This design was run with modified .lib files in place of the original ASAP7 PDK's. Gate delays, capacitances and power were changed (see the excerpt below), so these are not the results of the original ASAP7. The PDK's .lef, .gds and wire RC files are unchanged.

[config.mk]
export PLATFORM = asap7
export DESIGN_NAME = alu_issue_ctrl
export DESIGN_NICKNAME = d
export VERILOG_FILES = /design/src/rtl/alu_issue_ctrl.sv
export SDC_FILE = /design/constraint.sdc
export NUM_CORES = 1
export LEC_CHECK = 0
export BC_NLDM_LIB_FILES = /design/modified/asap7sc7p5t_AO_RVT_FF_nldm_211120.lib /design/modified/asap7sc7p5t_INVBUF_RVT_FF_nldm_220122.lib /design/modified/asap7sc7p5t_OA_RVT_FF_nldm_211120.lib /design/modified/asap7sc7p5t_SIMPLE_RVT_FF_nldm_211120.lib /design/modified/asap7sc7p5t_SEQ_RVT_FF_nldm_220123.lib
export BUFFER_PORTS_ARGS = -buffer_cell BUFx2_ASAP7_75t_R
export CORE_MARGIN = 2
export CORE_UTILIZATION = 45
export CORNER = BC
export CTS_CLUSTER_SIZE = 20
export DETAILED_ROUTE_END_ITERATION = 10
export PLACE_DENSITY = 0.64
export SYNTH_ARGS = -nofsm -noshare
export SYNTH_HDL_FRONTEND = slang
export SYNTH_SLANG_ARGS = --single-unit
[constraint.sdc]
# times in ps, capacitances in fF
create_clock -name clk -period 445 [get_ports clk]
set_clock_uncertainty 20 [all_clocks]
set_input_delay 89 -clock clk [delete_from_list [all_inputs] [get_ports clk]]
set_output_delay 89 -clock clk [all_outputs]
set_load 2 [all_outputs]
[src/rtl/alu_issue_ctrl.sv]
// Issue/writeback stage feeding the 4-bit combinational ALU, with a 4x4 register file.
// Optional macro ALU_FWD_EN: forward the issue-stage result instead of stalling on a dependency.
module alu_issue_ctrl (
    input  logic       clk,
    input  logic       reset,
    input  logic       instr_valid,
    output logic       instr_ready,
    input  logic [8:0] instr,
    output logic [3:0] alu_a,
    output logic [3:0] alu_b,
    output logic       alu_s2,
    output logic       alu_s1,
    output logic       alu_s0,
    input  logic [3:0] alu_out,
    output logic       wb_valid,
    output logic [1:0] wb_rd,
    output logic [3:0] wb_data,
    output logic       z_flag,
    output logic       err
);
    localparam int NREG = 4;
    localparam int DW   = 4;

    localparam logic [2:0] OP_LDI = 3'b110;
    localparam logic [2:0] OP_ILL = 3'b111;

    logic [2:0]                dec_op_s;
    logic [1:0]                dec_rd_s;
    logic [1:0]                dec_ra_s;
    logic [1:0]                dec_rb_s;
    logic [DW-1:0]             opa_s;
    logic [DW-1:0]             opb_s;
    logic                      iss_wr_s;
    logic [DW-1:0]             iss_res_s;
    logic                      hit_a_s;
    logic                      hit_b_s;
    logic                      stall_s;
    logic                      accept_s;

    logic [NREG-1:0][DW-1:0]   rf_q, rf_d;
    logic                      iss_valid_q, iss_valid_d;
    logic [2:0]                iss_op_q, iss_op_d;
    logic [1:0]                iss_rd_q, iss_rd_d;
    logic [DW-1:0]             iss_imm_q, iss_imm_d;
    logic [DW-1:0]             alu_a_q, alu_a_d;
    logic [DW-1:0]             alu_b_q, alu_b_d;
    logic [2:0]                alu_sel_q, alu_sel_d;
    logic                      wb_valid_q, wb_valid_d;
    logic [1:0]                wb_rd_q, wb_rd_d;
    logic [DW-1:0]             wb_data_q, wb_data_d;
    logic                      z_q, z_d;
    logic                      err_q, err_d;

    assign dec_op_s = instr[8:6];
    assign dec_rd_s = instr[5:4];
    assign dec_ra_s = instr[3:2];
    assign dec_rb_s = instr[1:0];

    // Only LDI and ALU ops in the issue slot produce a write at the next edge.
    assign iss_wr_s  = iss_valid_q && (iss_op_q != OP_ILL);
    assign iss_res_s = (iss_op_q == OP_LDI) ? iss_imm_q : alu_out;
    assign hit_a_s   = iss_wr_s && (iss_rd_q == dec_ra_s);
    assign hit_b_s   = iss_wr_s && (iss_rd_q == dec_rb_s);

`ifdef ALU_FWD_EN
    assign stall_s = 1'b0;
    assign opa_s   = hit_a_s ? iss_res_s : rf_q[dec_ra_s];
    assign opb_s   = hit_b_s ? iss_res_s : rf_q[dec_rb_s];
`else
    // LDI and illegal ops carry no register operands, so they never wait.
    assign stall_s = (dec_op_s[2:1] != 2'b11) && (hit_a_s || hit_b_s);
    assign opa_s   = rf_q[dec_ra_s];
    assign opb_s   = rf_q[dec_rb_s];
`endif

    assign instr_ready = !reset && !stall_s;
    assign accept_s    = instr_valid && instr_ready;

    // Next-state logic for the issue, register-file and writeback stages.
    always_comb begin
        iss_valid_d = 1'b0;
        iss_op_d    = iss_op_q;
        iss_rd_d    = iss_rd_q;
        iss_imm_d   = iss_imm_q;
        alu_a_d     = alu_a_q;
        alu_b_d     = alu_b_q;
        alu_sel_d   = alu_sel_q;
        rf_d        = rf_q;
        wb_valid_d  = 1'b0;
        wb_rd_d     = wb_rd_q;
        wb_data_d   = wb_data_q;
        z_d         = z_q;
        err_d       = err_q;

        if (accept_s) begin
            iss_valid_d = 1'b1;
            iss_op_d    = dec_op_s;
            iss_rd_d    = dec_rd_s;
            iss_imm_d   = {dec_ra_s, dec_rb_s};
            if (dec_op_s[2:1] != 2'b11) begin
                alu_a_d   = opa_s;
                alu_b_d   = opb_s;
                alu_sel_d = dec_op_s;
            end else begin
                alu_sel_d = alu_sel_q;
            end
            if (dec_op_s == OP_ILL) begin
                err_d = 1'b1;
            end else begin
                err_d = err_q;
            end
        end else begin
            iss_valid_d = 1'b0;
        end

        if (iss_wr_s) begin
            rf_d[iss_rd_q] = iss_res_s;
            wb_valid_d     = 1'b1;
            wb_rd_d        = iss_rd_q;
            wb_data_d      = iss_res_s;
            if (iss_op_q != OP_LDI) begin
                z_d = (alu_out == 4'd0);
            end else begin
                z_d = z_q;
            end
        end else begin
            wb_valid_d = 1'b0;
        end
    end

    // State registers; reset discards any in-flight instruction.
    always_ff @(posedge clk or posedge reset) begin
        if (reset) begin
            rf_q        <= '0;
            iss_valid_q <= 1'b0;
            iss_op_q    <= 3'd0;
            iss_rd_q    <= 2'd0;
            iss_imm_q   <= 4'd0;
            alu_a_q     <= 4'd0;
            alu_b_q     <= 4'd0;
            alu_sel_q   <= 3'd0;
            wb_valid_q  <= 1'b0;
            wb_rd_q     <= 2'd0;
            wb_data_q   <= 4'd0;
            z_q         <= 1'b0;
            err_q       <= 1'b0;
        end else begin
            rf_q        <= rf_d;
            iss_valid_q <= iss_valid_d;
            iss_op_q    <= iss_op_d;
            iss_rd_q    <= iss_rd_d;
            iss_imm_q   <= iss_imm_d;
            alu_a_q     <= alu_a_d;
            alu_b_q     <= alu_b_d;
            alu_sel_q   <= alu_sel_d;
            wb_valid_q  <= wb_valid_d;
            wb_rd_q     <= wb_rd_d;
            wb_data_q   <= wb_data_d;
            z_q         <= z_d;
            err_q       <= err_d;
        end
    end

    assign alu_a    = alu_a_q;
    assign alu_b    = alu_b_q;
    assign alu_s2   = alu_sel_q[2];
    assign alu_s1   = alu_sel_q[1];
    assign alu_s0   = alu_sel_q[0];
    assign wb_valid = wb_valid_q;
    assign wb_rd    = wb_rd_q;
    assign wb_data  = wb_data_q;
    assign z_flag   = z_q;
    assign err      = err_q;

endmodule
[asap7_excerpts/config.mk]
# Some lines of asap7/config.mk
# A value set with ?= is a default, which the design's own settings replace.
export DONT_USE_CELLS          = *x1p*_ASAP7* *xp*_ASAP7*
export DONT_USE_CELLS          += SDF* ICG*
export PLACE_DENSITY ?= 0.60
export MIN_ROUTING_LAYER       ?= M2
export MIN_CLK_ROUTING_LAYER   ?= M4
export MAX_ROUTING_LAYER       ?= M7
[asap7_excerpts/tech.lef]
# Some lines of asap7/lef/asap7_tech_1x_201209.lef
LAYER M2
  TYPE ROUTING ;
  DIRECTION HORIZONTAL ;
  WIDTH 0.018 ;
  PITCH 0.045 0.036 ;
END M2
LAYER M3
  TYPE ROUTING ;
  DIRECTION VERTICAL ;
  PITCH 0.036 ;
  WIDTH 0.018 ;
END M3
LAYER M4
  TYPE ROUTING ;
  DIRECTION HORIZONTAL ;
  PITCH 0.048 ;
  WIDTH 0.024 ;
END M4
LAYER M5
  TYPE ROUTING ;
  DIRECTION VERTICAL ;
  PITCH 0.048 ;
  WIDTH 0.024 ;
END M5
LAYER M6
  TYPE ROUTING ;
  DIRECTION HORIZONTAL ;
  PITCH 0.064 ;
  WIDTH 0.032 ;
END M6
LAYER M7
  TYPE ROUTING ;
  DIRECTION VERTICAL ;
  PITCH 0.064 ;
  WIDTH 0.032 ;
  TYPE ROUTING ;
  DIRECTION VERTICAL ;
END M7
# Some lines of asap7/lef/asap7sc7p5t_28_R_1x_220121a.lef
SITE asap7sc7p5t
  CLASS CORE ;
  SIZE 0.054 BY 0.270 ;
END asap7sc7p5t
[asap7_excerpts/setRC.tcl]
# Some lines of asap7/setRC.tcl
# kohm/um and fF/um, for estimates until the routed wires are extracted.
set_layer_rc -layer M2 -resistance 4.62311E-02 -capacitance 1.84542E-01
set_layer_rc -layer M3 -resistance 3.63251E-02 -capacitance 1.53955E-01
set_layer_rc -layer M4 -resistance 2.03083E-02 -capacitance 1.89434E-01
set_layer_rc -layer M5 -resistance 1.93005E-02 -capacitance 1.71593E-01
set_layer_rc -layer M6 -resistance 1.18619E-02 -capacitance 1.76146E-01
set_layer_rc -layer M7 -resistance 1.25311E-02 -capacitance 1.47030E-01
set_wire_rc -signal -resistance 3.23151E-02 -capacitance 1.73323E-01
set_wire_rc -clock -resistance 5.13971E-02 -capacitance 1.44549E-01
[asap7_excerpts/modified/cells.lib]
/* modified .lib (not the original values) */
/* An excerpt, not the whole library; the values are the modified ones that the flow read. Cells:
   for some kinds of gate, the type with the most instances after synthesis of the first run. Some
   cells of the worst setup path after layout of the first run are included. Some of that path's
   arcs have their delay table, with only the index points near the path's slews and loads. The
   other tables are samples, cut to their first index points. All files have the units and
   conditions of the first. Everything else is left out. */
/* /design/modified/asap7sc7p5t_AO_RVT_FF_nldm_211120.lib (modified) */
library (asap7sc7p5t_AO_RVT_FF_nldm_211120) {
  delay_model : table_lookup;
  capacitive_load_unit (1,ff);
  leakage_power_unit : "1pW";
  time_unit : "1ps";
  voltage_unit : "1V";
  nom_voltage : 0.77;
  lu_table_template (delay_template_7x7_x1) {
    variable_1 : input_net_transition;
    variable_2 : total_output_net_capacitance;
  }
  cell (AO21x1_ASAP7_75t_R) {
    area : 0.08748;
    leakage_power () {
      value : 45.9285;
    }
    pin (Y) {
      direction : output;
      function : "(A1 * A2) + (B)";
      timing () {
        related_pin : "A1";
        timing_sense : positive_unate;
        timing_type : combinational;
        cell_rise (delay_template_7x7_x1) {
          index_1 ("5, 10");
          index_2 ("0.72, 1.44, 2.88");
          values ( \
            "17.966, 21.2804, 27.2169", \
            "19.2453, 22.565, 28.4937" \
          );
        }
      }
    }
    pin (A1) {
      direction : input;
      capacitance : 0.551807;
    }
    pin (A2) {
      direction : input;
      capacitance : 0.564414;
    }
    pin (B) {
      direction : input;
      capacitance : 0.564672;
    }
  }
}
/* /design/modified/asap7sc7p5t_INVBUF_RVT_FF_nldm_220122.lib (modified) */
library (asap7sc7p5t_INVBUF_RVT_FF_nldm_211120) {
  lu_table_template (delay_template_7x7_x1) {
    variable_1 : input_net_transition;
    variable_2 : total_output_net_capacitance;
  }
  cell (BUFx2_ASAP7_75t_R) {
    area : 0.0729;
    leakage_power () {
      value : 37.4008;
    }
    pin (Y) {
      direction : output;
      function : "A";
      timing () {
        related_pin : "A";
        timing_sense : positive_unate;
        timing_type : combinational;
        cell_fall (delay_template_7x7_x1) {
          index_1 ("5, 10, 20");
          index_2 ("1.44, 2.88");
          values ( \
            "12.8593, 14.9813", \
            "14.4317, 16.5553", \
            "17.4323, 19.5642" \
          );
        }
      }
    }
    pin (A) {
      direction : input;
      capacitance : 0.605894;
    }
  }
  cell (INVx1_ASAP7_75t_R) {
    area : 0.04374;
    leakage_power () {
      value : 28.0499;
    }
    pin (Y) {
      direction : output;
      function : "!A";
    }
    pin (A) {
      direction : input;
      capacitance : 0.574321;
    }
  }
  cell (INVx2_ASAP7_75t_R) {
    area : 0.05832;
    pin (Y) {
      direction : output;
      function : "!A";
      timing () {
        related_pin : "A";
        timing_sense : negative_unate;
        timing_type : combinational;
        cell_rise (delay_template_7x7_x1) {
          index_1 ("40, 80, 160");
          index_2 ("2.88, 5.76");
          values ( \
            "17.9413, 25.3921", \
            "24.197, 34.1197", \
            "32.8794, 46.3036" \
          );
        }
      }
    }
    pin (A) {
      direction : input;
      capacitance : 1.10918;
    }
  }
}
/* /design/modified/asap7sc7p5t_OA_RVT_FF_nldm_211120.lib (modified) */
library (asap7sc7p5t_OA_RVT_FF_nldm_211120) {
  lu_table_template (delay_template_7x7_x1) {
    variable_1 : input_net_transition;
    variable_2 : total_output_net_capacitance;
  }
  power_lut_template (power_template_7x7_x1) {
    variable_1 : input_transition_time;
    variable_2 : total_output_net_capacitance;
  }
  cell (OA21x2_ASAP7_75t_R) {
    area : 0.10206;
    leakage_power () {
      value : 69.8519;
    }
    pin (Y) {
      direction : output;
      function : "(A1 * B) + (A2 * B)";
      timing () {
        related_pin : "A2";
        timing_sense : positive_unate;
        timing_type : combinational;
        cell_fall (delay_template_7x7_x1) {
          index_1 ("20, 40, 80");
          index_2 ("1.44, 2.88");
          values ( \
            "20.862, 23.2589", \
            "25.4587, 27.9555", \
            "32.0943, 34.7149" \
          );
        }
      }
      internal_power () {
        related_pin : "B";
        when : "(!A1 * A2)";
        rise_power (power_template_7x7_x1) {
          index_1 ("5, 10, 20");
          index_2 ("1.44, 2.88");
          values ( \
            "0.187935, 0.196632", \
            "0.182828, 0.190948", \
            "0.178712, 0.184522" \
          );
        }
      }
    }
    pin (A1) {
      direction : input;
      capacitance : 0.562705;
    }
    pin (A2) {
      direction : input;
      capacitance : 0.590126;
    }
    pin (B) {
      direction : input;
      capacitance : 0.579052;
    }
  }
}
/* /design/modified/asap7sc7p5t_SIMPLE_RVT_FF_nldm_211120.lib (modified) */
library (asap7sc7p5t_SIMPLE_RVT_FF_nldm_250407) {
  lu_table_template (delay_template_7x7) {
    variable_1 : input_net_transition;
    variable_2 : total_output_net_capacitance;
  }
  power_lut_template (power_template_7x7) {
    variable_1 : input_transition_time;
    variable_2 : total_output_net_capacitance;
  }
  cell (AND3x1_ASAP7_75t_R) {
    area : 0.08748;
    cell_leakage_power : 38.6894;
    leakage_power () {
      value : 38.6894;
    }
    pin (Y) {
      direction : output;
      function : "(A * B * C)";
      timing () {
        related_pin : "A";
        timing_sense : positive_unate;
        timing_type : combinational;
        cell_rise (delay_template_7x7) {
          index_1 ("5, 10");
          index_2 ("0.72, 1.44, 2.88");
          values ( \
            "21.6464, 25.1645, 31.1719", \
            "23.3721, 26.8707, 32.8687" \
          );
        }
      }
    }
    pin (A) {
      direction : input;
      capacitance : 0.529191;
    }
    pin (B) {
      direction : input;
      capacitance : 0.496082;
    }
    pin (C) {
      direction : input;
      capacitance : 0.522788;
    }
  }
  cell (NAND2x1_ASAP7_75t_R) {
    area : 0.08748;
    cell_leakage_power : 32.13;
    leakage_power () {
      value : 32.13;
    }
    pin (Y) {
      direction : output;
      function : "(!A) + (!B)";
      timing () {
        related_pin : "A";
        timing_sense : negative_unate;
        timing_type : combinational;
        cell_fall (delay_template_7x7) {
          index_1 ("10, 20, 40");
          index_2 ("1.44, 2.88, 5.76");
          values ( \
            "7.94622, 10.831, 16.4958", \
            "9.26567, 12.5584, 18.443", \
            "11.0496, 15.0178, 21.7353" \
          );
        }
      }
      internal_power () {
        related_pin : "B";
        rise_power (power_template_7x7) {
          index_1 ("5, 10, 20");
          index_2 ("0.72, 1.44");
          values ( \
            "0.409207, 0.447396", \
            "0.373221, 0.406354", \
            "0.360499, 0.38032" \
          );
        }
      }
    }
    pin (A) {
      direction : input;
      capacitance : 1.14372;
    }
    pin (B) {
      direction : input;
      capacitance : 1.14538;
    }
  }
  cell (NOR2x1_ASAP7_75t_R) {
    area : 0.08748;
    cell_leakage_power : 35.7809;
    leakage_power () {
      value : 35.7809;
    }
    pin (Y) {
      direction : output;
      function : "(!A * !B)";
    }
    pin (A) {
      direction : input;
      capacitance : 1.18749;
    }
    pin (B) {
      direction : input;
      capacitance : 1.20357;
    }
  }
  cell (NOR3x2_ASAP7_75t_R) {
    area : 0.2916;
    pin (Y) {
      direction : output;
      function : "(!A * !B * !C)";
      timing () {
        related_pin : "B";
        timing_sense : negative_unate;
        timing_type : combinational;
        cell_fall (delay_template_7x7) {
          index_1 ("20, 40, 80, 160");
          index_2 ("2.88, 5.76, 11.52, 23.04");
          values ( \
            "22.123, 27.7545, 38.2244, 58.7043", \
            "28.3351, 35.6361, 47.6035, 68.3121", \
            "36.9951, 46.2863, 61.8549, 86.8942", \
            "49.0247, 61.125, 81.3854, 113.974" \
          );
        }
      }
    }
    pin (A) {
      direction : input;
      capacitance : 3.16151;
    }
    pin (B) {
      direction : input;
      capacitance : 3.09063;
    }
    pin (C) {
      direction : input;
      capacitance : 2.86875;
    }
  }
  cell (OR2x2_ASAP7_75t_R) {
    area : 0.08748;
    pin (Y) {
      direction : output;
      function : "(A) + (B)";
      timing () {
        related_pin : "B";
        timing_sense : positive_unate;
        timing_type : combinational;
        cell_fall (delay_template_7x7) {
          index_1 ("40, 80");
          index_2 ("11.52, 23.04");
          values ( \
            "49.2523, 66.3285", \
            "57.5561, 74.8413" \
          );
        }
      }
    }
    pin (A) {
      direction : input;
      capacitance : 0.516707;
    }
    pin (B) {
      direction : input;
      capacitance : 0.514838;
    }
  }
  cell (OR3x1_ASAP7_75t_R) {
    area : 0.08748;
    cell_leakage_power : 51.6928;
    leakage_power () {
      value : 51.6928;
    }
    pin (Y) {
      direction : output;
      function : "(A) + (B) + (C)";
    }
    pin (A) {
      direction : input;
      capacitance : 0.588326;
    }
    pin (B) {
      direction : input;
      capacitance : 0.551868;
    }
    pin (C) {
      direction : input;
      capacitance : 0.581641;
    }
  }
  cell (TIEHIx1_ASAP7_75t_R) {
    area : 0.04374;
    cell_leakage_power : 0.631338;
    leakage_power () {
      value : 0.631338;
    }
    pin (H) {
      direction : output;
      function : "1";
    }
  }
  cell (XOR2x2_ASAP7_75t_R) {
    area : 0.16038;
    cell_leakage_power : 104.095;
    leakage_power () {
      value : 104.095;
    }
    pin (Y) {
      direction : output;
      function : "(A * !B) + (!A * B)";
      timing () {
        related_pin : "A";
        timing_sense : non_unate;
        timing_type : combinational;
        cell_rise (delay_template_7x7) {
          index_1 ("5, 10");
          index_2 ("1.44, 2.88, 5.76");
          values ( \
            "30.2775, 33.666, 39.4344", \
            "32.2007, 35.5947, 41.3619" \
          );
        }
      }
    }
    pin (A) {
      direction : input;
      capacitance : 1.19499;
    }
    pin (B) {
      direction : input;
      capacitance : 1.29809;
    }
  }
}
/* /design/modified/asap7sc7p5t_SEQ_RVT_FF_nldm_220123.lib (modified) */
library (asap7sc7p5t_SEQ_RVT_FF_nldm_220123) {
  lu_table_template (delay_template_7x7) {
    variable_1 : input_net_transition;
    variable_2 : total_output_net_capacitance;
  }
  power_lut_template (passive_power_template_7x1) {
    variable_1 : input_transition_time;
  }
  cell (DFFASRHQNx1_ASAP7_75t_R) {
    area : 0.37908;
    leakage_power () {
      value : 104.869;
    }
    pin (QN) {
      direction : output;
      function : "IQN";
      timing () {
        related_pin : "CLK";
        timing_sense : non_unate;
        timing_type : rising_edge;
        cell_rise (delay_template_7x7) {
          index_1 ("20, 40, 80");
          index_2 ("5.76, 11.52, 23.04");
          values ( \
            "74.6729, 95.1252, 133.216", \
            "79.5431, 99.9872, 138.101", \
            "85.9175, 106.373, 144.405" \
          );
        }
      }
    }
    pin (CLK) {
      direction : input;
      capacitance : 0.543404;
      internal_power () {
        when : "(!D * !RESETN * !SETN * !QN)";
        rise_power (passive_power_template_7x1) {
          index_1 ("5, 10");
          values ( \
            "0.50175, 0.49449" \
          );
        }
      }
    }
    pin (D) {
      direction : input;
      capacitance : 0.673303;
    }
    pin (RESETN) {
      direction : input;
      capacitance : 0.867142;
    }
    pin (SETN) {
      direction : input;
      capacitance : 1.25762;
    }
    ff (IQN,IQNN) {
      clear : "!SETN";
      clocked_on : "CLK";
      next_state : "!D";
      preset : "!RESETN";
    }
  }
}
(results with the modified .lib)
The excerpt's cells in the synthesized netlist of the first run
{ "synth_cells_by_type": {"columns": ["lib_cell", "count", "total_area_um2"], "rows": [
  ["DFFASRHQNx1", 46, 17.438],
  ["INVx1", 42, 1.837],
  ["NAND2x1", 40, 3.499],
  ["OA21x2", 31, 3.164],
  ["AO21x1", 24, 2.100],
  ["OR3x1", 15, 1.312],
  ["NOR2x1", 10, 0.875],
  ["BUFx2", 10, 0.729],
  ["AND3x1", 5, 0.437],
  ["XOR2x2", 3, 0.481],
  ["NOR3x2", 2, 0.583],
  ["OR2x2", 1, 0.087],
  ["INVx2", 1, 0.058],
  ["TIEHIx1", 1, 0.044],
  ["other types (12)", 45, 6.167],
  ["all cells", 276, 38.812]
]} }

Cell delays on the worst setup path of the routed design of the first run
Loads are pin plus wire capacitance. Wire resistance can move a delay away from a plain table lookup.
{ "layout_path_start": {"path_kind": "reg-to-output", "launch_clk_at_ps": 39.9} }
{ "layout_arcs": {"columns": ["lib_cell", "arc", "edges", "input_wire_delay_ps", "input_transition_ps", "load_fF", "arc_delay_ps"], "rows": [
  ["DFFASRHQNx1", "CLK->QN", "rise->rise", 0.0, 30.0, 7.24, 82.0],
  ["NOR3x2", "B->Y", "rise->fall", 0.8, 66.8, 8.01, 48.0],
  ["OR2x2", "B->Y", "fall->fall", 0.8, 57.6, 16.99, 59.8],
  ["INVx2", "A->Y", "fall->rise", 2.2, 62.9, 5.49, 29.4],
  ["NAND2x1", "A->Y", "rise->fall", 0.2, 37.2, 1.88, 11.9],
  ["OA21x2", "A2->Y", "fall->fall", 0.1, 20.7, 0.73, 19.8],
  ["BUFx2", "A->Y", "fall->fall", 0.1, 7.2, 2.20, 14.6]
]} }
{ "layout_capture": {"arrival_ps": 309.7, "required_ps": 336.0, "path_slack_ps": 26.3} }

(results with the modified .lib)
==> summary.txt, run 1 <==
Synthesis
  • Fraction of the mapped netlist area in adder cells: 0
  • Top cells by area, synth: DFFASRHQNx1, NAND2x1, OA21x2, AO21x1, OA211x2
  • Main combinational cell family by area after synthesis: compound AO/OA/AOI/OAI gates
  • Simple-gate share of the synthesized area: 0.193
  • Distinct cells, synth: 26
  • Synth Cell Area: 38.8 µm²
  • XOR/XNOR share of the synthesized area: 0.0169
  • Yosys top cell by area: DFFASRHQNx1
  • Post-synthesis compound-gate area fraction: 0.255
  • Count leader, synth: DFFASRHQNx1
  • Top post-synthesis cells by count: DFFASRHQNx1, INVx1, NAND2x1, OA21x2, AO21x1
  • Sequential fraction of the synthesis area: 0.449
  • Flops & latches, synth: 46
  • Fraction of registers with async set/reset: 1.00
  • Count of warnings emitted by yosys: 1
  • Main synth FF type: DFFASRHQNx1
  • Cells after Synth: 276
  • Post-synth top area share: 0.449
  • Synthesized area per cell: 0.141 µm²

Layout
  • Filler cells: 444
  • Layout cell share with drive strength beyond 1: 0.316
  • Nets: 367
  • Diode count: 0
  • Area grow syn2layout: 15.0%
  • Final std cells w/o fill: 417
  • Area of the multi-input gates: 18.0 µm²
  • Register area: 17.4 µm²

Min path
  • Worst Hold Class: reg -> reg

STA
  • Max Slew Vio Count: 0
  • Final hold violations: 0
  • Final clock period utilization by the worst path: 0.941
  • Slew @ Worst Pin: 103 ps
  • Final setup fails: 0
  • Setup_tns: 0 ps
  • Slew HR: 0.677
  • RSZ-0062 raised after global routing: no
  • Fin crit period: 419 ps
  • Fmax: 2.39 GHz

CTS
  • Bufs on Longest Clock Path: 2
  • CTS tree: built
  • Clk Latency, worst-skew pair: 40 ps
  • Clock root buffer: BUFx2
  • Setup repair bufs after CTS: 0
  • CTS Buf Count: 5
  • H-tree depth: 2
  • Post-CTS Resized: 0
  • Reg clk slew, reported paths: 31 ps
  • CTS Sinks: 46
  • Hold_buf cts: 0

Die
  • Die area: 177 µm²
  • Row count: 33
  • DIE WIDTH: 13.3 µm
  • Initial Util: 0.472
  • Core area: 82.3 µm²
  • Die height: 13.3 µm
  • Ports: 37

Detailed routing
  • Drt pass-1 iters: 2
  • Total wire length: 757 µm
  • M3 WL: 342 µm
  • Initial DRC Count: 26
  • DR vias/cell: 6.38
  • DR top layer: M5
  • Post-DR wirelength/cell: 1.82 µm
  • M4 wire len: 55 µm
  • WL M2: 331 µm
  • Vias: 2660
  • Final ANT Viol Nets: 0
  • Residual DRC: 0

Placed design
  • Final HPWL DP: 572 µm
  • Port Buf Inserts: 36
  • RD Place Congestion: 0.553
  • Inst Count DP: 410

Power and ir drop
  • PwrDens: 15900 nW/µm²
  • Leakage: 11.2 nW
  • Max IR drop VDD: 3300 µV
  • Overall power: 0.710 mW

Setup path
  • Max FO, Critical Path: 20
  • Crit path capture type: primary output
  • CP bufs+invs: 2
  • Critical path's top delay family: simple AND/OR/NAND/NOR gates
  • CP max-delay cell: DFFASRHQNx1
  • Critical Path Max Stage Delay: 82 ps
  • CP Launch Type: flip-flop
  • CP Cell Sequence: NOR3x2 > OR2x2 > INVx2 > NAND2x1 > OA21x2 > BUFx2
  • Worst path arrival time: 310 ps
  • Critical path type: reg -> out
  • CP required: 336 ps

GRT
  • Largest net degree at the start of global routing: 30
  • Total gr overflow: 0
  • Vias in the first global route: 2323
  • Gr usage total: 0.0516
  • First-pass GRT wire length: 1220 µm

Outcome
  • Status: finished, final reports clean

Run
  • MaxCap Viol Count: 0
## per-layer routing
layer  vias up  track usage
M1        1018            -
M3         133       0.0904
M7           -            0
M2        1486        0.131
M6           0            0
M4          23       0.0160
M5           0       0.0166
## worst register-to-register path, stage delays in order, from the launching register on
cell,delay [ps]
DFFASRHQNx1,82
NOR3x2,49
OR2x2,61
INVx2,32
AO21x1,49
OA211x2,31
## power breakdown
group          switching, mW  internal (mW)  leakage [nW]  total, mW
Clock                 0.0514         0.0166         0.178     0.0680
Combinational          0.111          0.146          8.01      0.256
Sequential            0.0515          0.334          3.05      0.386
## cells in the final DEF (no fill, tap or decap), types with 3 or more instances in the layout
cell type / count
DFFASRHQNx1: 46
OA21x2: 31
OR3x1: 15
OA211x2: 17
AO211x2: 7
BUFx2: 41
NAND2x1: 40
AO21x1: 24
INVx2: 3
OR4x1: 5
NOR2x1: 10
TIEHIx1: 46
INVx1: 41
XOR2x2: 3
AND3x1: 5
## cells by family after synthesis
group | count (synthesis)
compound gates | 87
buf+inv | 58
simple gates | 80
other cells | 1
xor+xnor | 4
flops | 46
## area by class of cell
type	count	share of cell area
Tie cell	46	0.0451
Sequential cell	46	0.391
Clock inverter	2	0.00327
Clock buffer	5	0.00817
Timing Repair Buffer	38	0.0627
Multi-Input combinational cell	171	0.404
Inverter	43	0.0428
Tap cell	66	0.0431
## per-stage QoR
step	instance area [µm²]	hold slack [ps]	setup WS [ps]	util
after floorplan	40.8	27.7	56.5	-
after global placement	44.1	29.7	70.6	0.536
after global routing	44.6	31.7	13.7	0.542
after detailed placement	44.1	29.8	69.2	0.536
final	44.6	29.3	26.3	0.542
after CTS	44.6	29.2	26.6	0.542
## sequential cells by signal (all words and copies together), names as in the netlist, 2 cells and up
| signal | flops |
|---|---|
| rf_q | 16 |
| alu_a | 4 |
| alu_b | 4 |
| iss_imm_q | 4 |
| wb_data | 4 |
| alu_sel_q | 3 |
| iss_op_q | 3 |
| iss_rd_q | 2 |
| wb_rd | 2 |
## worst paths after layout
kind / start / to / slack [ps] / depth (start not counted)
min reg2reg: alu_sel_q[0]$_DFFE_PP0P_ / alu_sel_q[0]$_DFFE_PP0P_ / 29 / 1
max: iss_op_q[0]$_DFFE_PP0P_ / instr_ready / 26 / 6
min: alu_sel_q[0]$_DFFE_PP0P_ / alu_sel_q[0]$_DFFE_PP0P_ / 29 / 1
max in group asynchronous: reset / rf_q[6]$_DFFE_PP0P_ / 294 / 3
min in group asynchronous: reset / iss_rd_q[1]$_DFFE_PP0P_ / 38 / 2
max reg2reg: iss_op_q[0]$_DFFE_PP0P_ / alu_b[1]$_DFFE_PP0P_ / 107 / 5
Power figures use the tool's default switching activity.
==> run 2: changes to the inputs <==
--- a/config.mk
+++ b/config.mk
@@ -6,7 +6,7 @@
 export NUM_CORES = 1
 export LEC_CHECK = 0
 export BC_NLDM_LIB_FILES = /design/modified/asap7sc7p5t_AO_RVT_FF_nldm_211120.lib /design/modified/asap7sc7p5t_INVBUF_RVT_FF_nldm_220122.lib /design/modified/asap7sc7p5t_OA_RVT_FF_nldm_211120.lib /design/modified/asap7sc7p5t_SIMPLE_RVT_FF_nldm_211120.lib /design/modified/asap7sc7p5t_SEQ_RVT_FF_nldm_220123.lib
-export BUFFER_PORTS_ARGS = -buffer_cell BUFx2_ASAP7_75t_R
+export BUFFER_PORTS_ARGS = -buffer_cell BUFx4_ASAP7_75t_R
 export CORE_MARGIN = 2
 export CORE_UTILIZATION = 45
 export CORNER = BC
==> constraint.sdc (replaced) <==
# times in ps, capacitances in fF
create_clock -name clk -period 510 [get_ports clk]
set_clock_uncertainty 20 [all_clocks]
set_input_delay 102 -clock clk [delete_from_list [all_inputs] [get_ports clk]]
set_output_delay 102 -clock clk [all_outputs]
set_load 2 [all_outputs]
(results with the modified .lib)
==> summary.txt, run 2 (synthesis gave the netlist of run 1 again) <==
CTS
  • Clock root buffer: BUFx2
  • Bufs on Longest Clock Path: 2
  • Reg clk slew, reported paths: 32 ps
  • CTS tree: built
  • Clk Latency, worst-skew pair: 40 ps
  • Post-CTS Resized: 0
  • Hold_buf cts: 0
  • CTS Sinks: 46
  • CTS Buf Count: 5
  • Setup repair bufs after CTS: 0
  • H-tree depth: 2

Layout
  • Commonest cells after routing, fill and taps aside: DFFASRHQNx1, TIEHIx1, INVx1, NAND2x1, BUFx4
  • Diode count: 0
  • Filler cells: 452
  • Fin util: 0.555
  • Max reg flops: 16
  • Layout cell share with drive strength beyond 1: 0.316
  • Register name with the most flops: rf_q
  • Area grow syn2layout: 17.7%
  • Nets: 366

STA
  • Fmax: 2.30 GHz
  • Final hold violations: 0
  • Fin crit period: 434 ps
  • WHS: 29.2 ps
  • Setup_tns: 0 ps
  • RSZ-0062 raised after global routing: no
  • Final setup fails: 0
  • Slew HR: 0.689
  • Max Slew Vio Count: 0
  • Slew @ Worst Pin: 99.5 ps
  • Final clock period utilization by the worst path: 0.852

Setup path
  • Critical path type: reg -> out
  • CP max-delay cell: DFFASRHQNx1
  • Critical path's top delay family: simple AND/OR/NAND/NOR gates
  • CP bufs+invs: 2
  • Max FO, Critical Path: 20
  • Crit path capture type: primary output
  • CP Launch Type: flip-flop
  • Critical Path Max Stage Delay: 83 ps
  • CP Cell Sequence: NOR3x2 > OR2x2 > INVx2 > NAND2x1 > OA21x2 > BUFx4
  • CP required: 388 ps
  • Worst path arrival time: 312 ps

Power and ir drop
  • PwrDens: 14000 nW/µm²
  • Max IR drop VDD: 3430 µV
  • Leakage: 11.8 nW
  • Overall power: 0.637 mW

Die
  • Core area: 82.3 µm²
  • Die height: 13.3 µm
  • Ports: 37
  • Initial Util: 0.472
  • DIE WIDTH: 13.3 µm
  • Row count: 33
  • Die area: 177 µm²

Detailed routing
  • Final ANT Viol Nets: 0
  • DR vias/cell: 6.31
  • Residual DRC: 0
  • Vias: 2632
  • Post-DR wirelength/cell: 1.81 µm
  • Drt pass-1 iters: 3
  • Total wire length: 755 µm
  • Initial DRC Count: 62

GRT
  • First-pass GRT wire length: 1210 µm
  • Vias in the first global route: 2287
  • Gr usage total: 0.0514
  • Total gr overflow: 0
  • Largest net degree at the start of global routing: 40

Placed design
  • Final HPWL DP: 573 µm
  • RD Place Congestion: 0.551
  • Port Buf Inserts: 36

Run
  • MaxCap Viol Count: 0

Min path
  • Worst Hold Class: reg -> reg

Outcome
  • Status: finished, final reports clean
run 2: cell types whose count changed in the layout (fill, tap and decap cells not counted):
| cell | previous run | this run |
|---|---|---|
| INVx5 | 0 | 1 |
| BUFx3 | 2 | 1 |
| INVx4 | 1 | 0 |
| BUFx4 | 0 | 36 |
| BUFx2 | 41 | 5 |
| INVx3 | 0 | 1 |
run 2: final cells by class:
class / instances / area, µm² / area share
multi-input combinational: 171 / 18.0 / 0.395
sequential: 46 / 17.4 / 0.382
timing repair buffer: 37 / 3.76 / 0.0823
tie: 46 / 2.01 / 0.0440
tap: 66 / 1.92 / 0.0421
inverter: 43 / 1.91 / 0.0418
clock buffer: 5 / 0.365 / 0.00798
clock inverter: 3 / 0.233 / 0.00511
run 2: path summary, 6_finish.rpt:
kind / startpoint / to / slack (ps) / cells after the start
max: iss_op_q[0]$_DFFE_PP0P_ / instr_ready / 76 / 6
min: alu_sel_q[0]$_DFFE_PP0P_ / alu_sel_q[0]$_DFFE_PP0P_ / 29 / 1
max reg2reg: iss_op_q[0]$_DFFE_PP0P_ / alu_a[1]$_DFFE_PP0P_ / 173 / 5
min reg2reg: alu_sel_q[0]$_DFFE_PP0P_ / alu_sel_q[0]$_DFFE_PP0P_ / 29 / 1
max in group asynchronous: reset / iss_op_q[1]$_DFFE_PP0P_ / 351 / 3
min in group asynchronous: reset / alu_sel_q[0]$_DFFE_PP0P_ / 43 / 2
run 2: routing by layer:
metal / wire length, µm / vias up / GRT usage
M1: - / 1017 / -
M7: 0 / - / 0
M2: 314 / 1452 / 0.125
M3: 354 / 139 / 0.0958
M5: 20 / 0 / 0.0120
M4: 66 / 24 / 0.0180
M6: 0 / 0 / 0
run 2: where the power goes:
group	total, mW	switching [mW]	internal (mW)
combinational	0.236	0.0966	0.139
sequential	0.337	0.0449	0.292
clock	0.0648	0.0487	0.0161
run 2: per-stage QoR:
step | instance area (µm²) | cells | setup WS [ps]
after detailed placement | 45.1 | 409 | 116
after floorplan | 40.8 | 321 | 108
after global placement | 45.1 | 409 | 118
final | 45.7 | 417 | 75.5
after global routing | 45.7 | 417 | 60.0
after CTS | 45.7 | 417 | 75.4
